<file path="config.mk">
export PLATFORM = ihp-sg13g2
export DESIGN_NAME = uart_port_master
export DESIGN_NICKNAME = d
export VERILOG_FILES = /design/src/rtl/uart_port_master.sv
export SDC_FILE = /design/constraint.sdc
export NUM_CORES = 1
export LEC_CHECK = 0
export BUFFER_PORTS_ARGS = -buffer_cell sg13g2_buf_2
export CORE_MARGIN = 17
export CORE_UTILIZATION = 50
export DETAILED_ROUTE_END_ITERATION = 8
export PLACE_DENSITY = 0.8
export SKIP_CTS_REPAIR_TIMING = 1
export SYNTH_ARGS = -nofsm -noshare
export SYNTH_HDL_FRONTEND = slang
export SYNTH_SLANG_ARGS = --single-unit
</file>
<file path="constraint.sdc">
create_clock -name CLK -period 1.46 [get_ports CLK]
set_input_delay 0.146 -clock CLK [delete_from_list [all_inputs] [get_ports CLK]]
set_output_delay 0.146 -clock CLK [all_outputs]
set_load 0.01 [all_outputs]
</file>
<file path="src/rtl/uart_port_master.sv">
// Byte-stream to UART chip-port bridge: arbitrates reads/writes onto CSN/WEN/OEN strobes with holdoff.
// Optional receive-error counter (ERR_CNT/ERR_CLR) is built when UART_PORT_MASTER_ERRCNT_EN is defined.
//
// state | meaning
// IDLE  | waiting; read (RXRDY, RX slot empty) wins over write (TXRDY, TX_VALID)
// WR    | one-cycle write strobe, UART_DIN driven
// RD    | one-cycle read strobe, UART_DOUT/status captured on exit
// HOLD  | HOLDOFF quiet cycles before the UART status is trusted again
module uart_port_master #(
    parameter int unsigned HOLDOFF = 3
) (
    input  logic       CLK,
    input  logic       RESET,
    input  logic [7:0] TX_DATA,
    input  logic       TX_VALID,
    output logic       TX_READY,
    output logic [7:0] RX_DATA,
    output logic [2:0] RX_STATUS,
    output logic       RX_VALID,
    input  logic       RX_READY,
    output logic       CSN,
    output logic       WEN,
    output logic       OEN,
    output logic [7:0] UART_DIN,
    input  logic [7:0] UART_DOUT,
    input  logic       TXRDY,
    input  logic       RXRDY,
    input  logic       PARITY_ERR,
    input  logic       FRAMING_ERR,
    input  logic       OVERFLOW,
    output logic       BUSY
`ifdef UART_PORT_MASTER_ERRCNT_EN
    ,
    output logic [7:0] ERR_CNT,
    input  logic       ERR_CLR
`endif
);

    generate
        if (HOLDOFF < 1 || HOLDOFF > 15) begin : g_bad_holdoff
            $error("uart_port_master: HOLDOFF must be within 1..15");
        end
    endgenerate

    typedef enum logic [1:0] {
        IDLE = 2'd0,
        WR   = 2'd1,
        RD   = 2'd2,
        HOLD = 2'd3
    } state_t;

    localparam logic [3:0] HOLD_INIT = 4'(HOLDOFF);

    state_t     state;
    logic [3:0] hold_cnt;
    logic       read_req;
    logic [2:0] uart_status;

    // A pending RX byte blocks further reads so it is never overwritten.
    assign read_req    = RXRDY && !RX_VALID;
    assign uart_status = {OVERFLOW, FRAMING_ERR, PARITY_ERR};
    assign TX_READY    = !RESET && (state == IDLE) && !read_req && TXRDY;
    assign BUSY        = (state != IDLE);

    always_ff @(posedge CLK) begin
        if (RESET) begin
            state     <= IDLE;
            hold_cnt  <= 4'd0;
            CSN       <= 1'b1;
            WEN       <= 1'b1;
            OEN       <= 1'b1;
            UART_DIN  <= 8'd0;
            RX_DATA   <= 8'd0;
            RX_STATUS <= 3'd0;
            RX_VALID  <= 1'b0;
        end else begin
            if (RX_VALID && RX_READY) begin
                RX_VALID <= 1'b0;
            end
            case (state)
                IDLE: begin
                    if (read_req) begin
                        state <= RD;
                        CSN   <= 1'b0;
                        OEN   <= 1'b0;
                    end else if (TX_VALID && TX_READY) begin
                        state    <= WR;
                        UART_DIN <= TX_DATA;
                        CSN      <= 1'b0;
                        WEN      <= 1'b0;
                    end
                end
                WR: begin
                    state    <= HOLD;
                    hold_cnt <= HOLD_INIT;
                    CSN      <= 1'b1;
                    WEN      <= 1'b1;
                end
                RD: begin
                    state     <= HOLD;
                    hold_cnt  <= HOLD_INIT;
                    CSN       <= 1'b1;
                    OEN       <= 1'b1;
                    RX_DATA   <= UART_DOUT;
                    RX_STATUS <= uart_status;
                    RX_VALID  <= 1'b1;
                end
                HOLD: begin
                    if (hold_cnt <= 4'd1) begin
                        state    <= IDLE;
                        hold_cnt <= 4'd0;
                    end else begin
                        hold_cnt <= hold_cnt - 4'd1;
                    end
                end
                default: begin
                    state <= IDLE;
                    CSN   <= 1'b1;
                    WEN   <= 1'b1;
                    OEN   <= 1'b1;
                end
            endcase
        end
    end

`ifdef UART_PORT_MASTER_ERRCNT_EN
    // Counts captured bytes carrying any error flag; clear beats increment.
    always_ff @(posedge CLK) begin
        if (RESET) begin
            ERR_CNT <= 8'd0;
        end else if (ERR_CLR) begin
            ERR_CNT <= 8'd0;
        end else if ((state == RD) && (uart_status != 3'd0) && (ERR_CNT != 8'hFF)) begin
            ERR_CNT <= ERR_CNT + 8'd1;
        end
    end
`endif

endmodule

</file>
==> metrics.txt <==
outcome completed; crit end category register; Tmin final about 1.1 ns; # fillers between 200 and 250; CP required between 1.5 and 2 ns; die footprint 10,800 µm²; IO Pins 50; Well Taps 0; Starting Density 0.517; post-synthesis cell area 2450 µm²; P_int 1.47 mW; post-synthesis sequential area ratio 0.580; Total Power between 1.5 and 2 mW; GRT overflow 0; Worst Path Max Fanout 8; vias in the first global route 1,137; fmax 947 MHz; # DRC 0; Final WS setup 0.404 ns; Most used DFF post-synth dfrbpq_1; initial antenna violation count 0; Leak around 120 nW; drt initial violations between 50 and 60; CTS tree done; worst vdd ir 0.00807 V; final setup fails 0; Reg2Reg Setup Slack slightly above 0.4 ns; worst-margin pin slew 0.357 ns; max-fanout violation count 0; Post-Syn Area per Cell roughly 19 µm²; DRT antenna net count 0; Synthesis Warnings 1; Period Utilization, post-route 0.723; Synth Register Bits 29; Detail Placement HPWL approximately 3600 µm; routed length per instance between 15 and 20 µm; die width 104 µm; largest net degree at the start of global routing 9; Vias/cell between 4 and 5; Clock power frac 0.233; Die H a little over 100 µm; Sw Pwr 0.323 mW; row count 18; Crit Path Category register to register; clk sinks 29; total track usage 0.0609; switching share of power 0.180; CTS H-tree depth 3; fin. max-slew vios 0; Mapped Cells roughly 130; worst slack, placed approximately 0.33 ns; slowest stage delay, CP 0.22 ns; core area between 4000 and 5000 µm²; Max-cap violations 0; CTS clk-pin slew, worst paths ~0.040 ns; Buf/Inv on CP 2; Num CTS Buffers 9; Hold Path Class input port to register; slowest cell on the critical path nor2b_1; Seq pwr share 0.650; P&R area growth vs syn 29.6%; placer congestion estimate 0.500; Final Skew between 0.003 and 0.004 ns; Worst-Skew Late Latency 0.21 ns; n_diodes 0; Slew HR 0.858; Clock Path Buffers 2; Final Hold Fails 0; wire length of the first global-routing pass roughly 7000 µm; total number of vias between 1,000 and 1,500; Port Buffers 49; CP top delay family buffers and inverters; CTS root buf buf_4; final wirelength approximately 4400 µm; Final nets between 200 and 250; setup TNS 0 ns; fraction of layout cells with a size suffix above 1 0.283; power density cells between 500 and 600 nW/µm²; Most common cell on crit path buf_1; Netlist cell types 24; Combinational Power Share 0.116; startpoint types register; RSZ-0062 raised after global routing no; CP Cell Sequence buf_1 > nor2b_1 > buf_1 > nand2_1 > a21oi_1; WP data arrival 1.14 ns; DRT Pass-1 Iters 4
## flip-flops by register name, indices dropped and copies added (netlist names)
name	count
RX_DATA	8
UART_DIN	8
hold_cnt	4
RX_STATUS	3
state	2
CSN	1
OEN	1
RX_VALID	1
WEN	1
## placed cells by master, fill, tap and decap left out, types with 2 or more instances in the layout
cell type  instances
a21oi_1           17
buf_1              7
buf_2             49
buf_4              9
dfrbpq_1          29
inv_1              5
mux2_1             8
nand2_1           24
nand2b_1           3
nand3_1            3
nand3b_1           3
nor2_1             2
nor2b_1           12
o21ai_1            8
or2_1              2
tiehi             29
## per-layer routing
layer / wire length [µm] / up-vias / share of wire / global-route usage
Metal5: 0 / - / 0 / 0
Metal4: 61 / 0 / 0.014 / 0
Metal3: 1780 / 12 / 0.41 / 0.0856
Metal2: 2540 / 461 / 0.58 / 0.169
Metal1: - / 606 / - / -
## stage by stage
| stage | hold WS [ns] | std cells | area (µm²) | util |
|---|---|---|---|---|
| 2_1_floorplan | 0.252 | 157 | 2650 | - |
| 3_3_place_gp | 0.285 | 207 | 3030 | 0.639 |
| 3_5_place_dp | 0.288 | 207 | 3030 | 0.639 |
| 4_1_cts | 0.0984 | 219 | 3180 | 0.670 |
| 5_1_grt | 0.0958 | 219 | 3180 | 0.670 |
| 6_report | 0.107 | 219 | 3180 | 0.670 |
## power groups by stage
stage	Sequential [mW]	Combinational (mW)	Clock, mW
after global placement	1.17	0.205	0
after CTS	1.16	0.208	0.433
after floorplan	1.18	0.142	0
after global routing	1.17	0.233	0.470
final	1.16	0.208	0.418
after detailed placement	1.18	0.208	0
## cell families after synthesis
family,count (synthesis),share of synthesized area
simple gates,57,0.207
flops,29,0.580
compound gates,25,0.0926
buf+inv,9,0.0578
mux,8,0.0593
other cells,1,0.00296
## worst paths after layout
kind	from	cells past startpoint	to
setup / recovery	state[1]	5	RX_DATA[7]
hold / removal	UART_DOUT[0]	3	RX_DATA[0]
setup reg to reg	state[1]	5	RX_DATA[7]
hold reg to reg	hold_cnt[2]	2	hold_cnt[2]
## worst reg2reg max path, stage delays in order (launching register included)
cell,delay (ns)
dfrbpq_1,0.19
buf_1,0.16
nor2b_1,0.22
buf_1,0.20
nand2_1,0.09
a21oi_1,0.08
## cell type report
cell class / count / area [µm²] / share of cell area
tie: 29 / 210 / 0.0663
inverter: 3 / 21.8 / 0.00686
clock buffer: 9 / 131 / 0.0411
timing repair buffer: 56 / 495 / 0.156
multi-input combinational: 90 / 880 / 0.277
clock inverter: 3 / 16.3 / 0.00514
sequential: 29 / 1420 / 0.447
## cells in the mapped netlist, types with 2 or more instances
library cell	instances	area share
a21oi_1	17	0.063
buf_1	4	0.012
buf_16	2	0.037
dfrbpq_1	29	0.58
inv_1	2	0.0044
mux2_1	8	0.059
nand2_1	24	0.071
nand2b_1	3	0.011
nand3_1	3	0.011
nand3b_1	3	0.016
nor2_1	2	0.0059
nor2b_1	12	0.044
o21ai_1	8	0.030
or2_1	2	0.0074
Note: power is estimated with default switching activity, not from simulation.
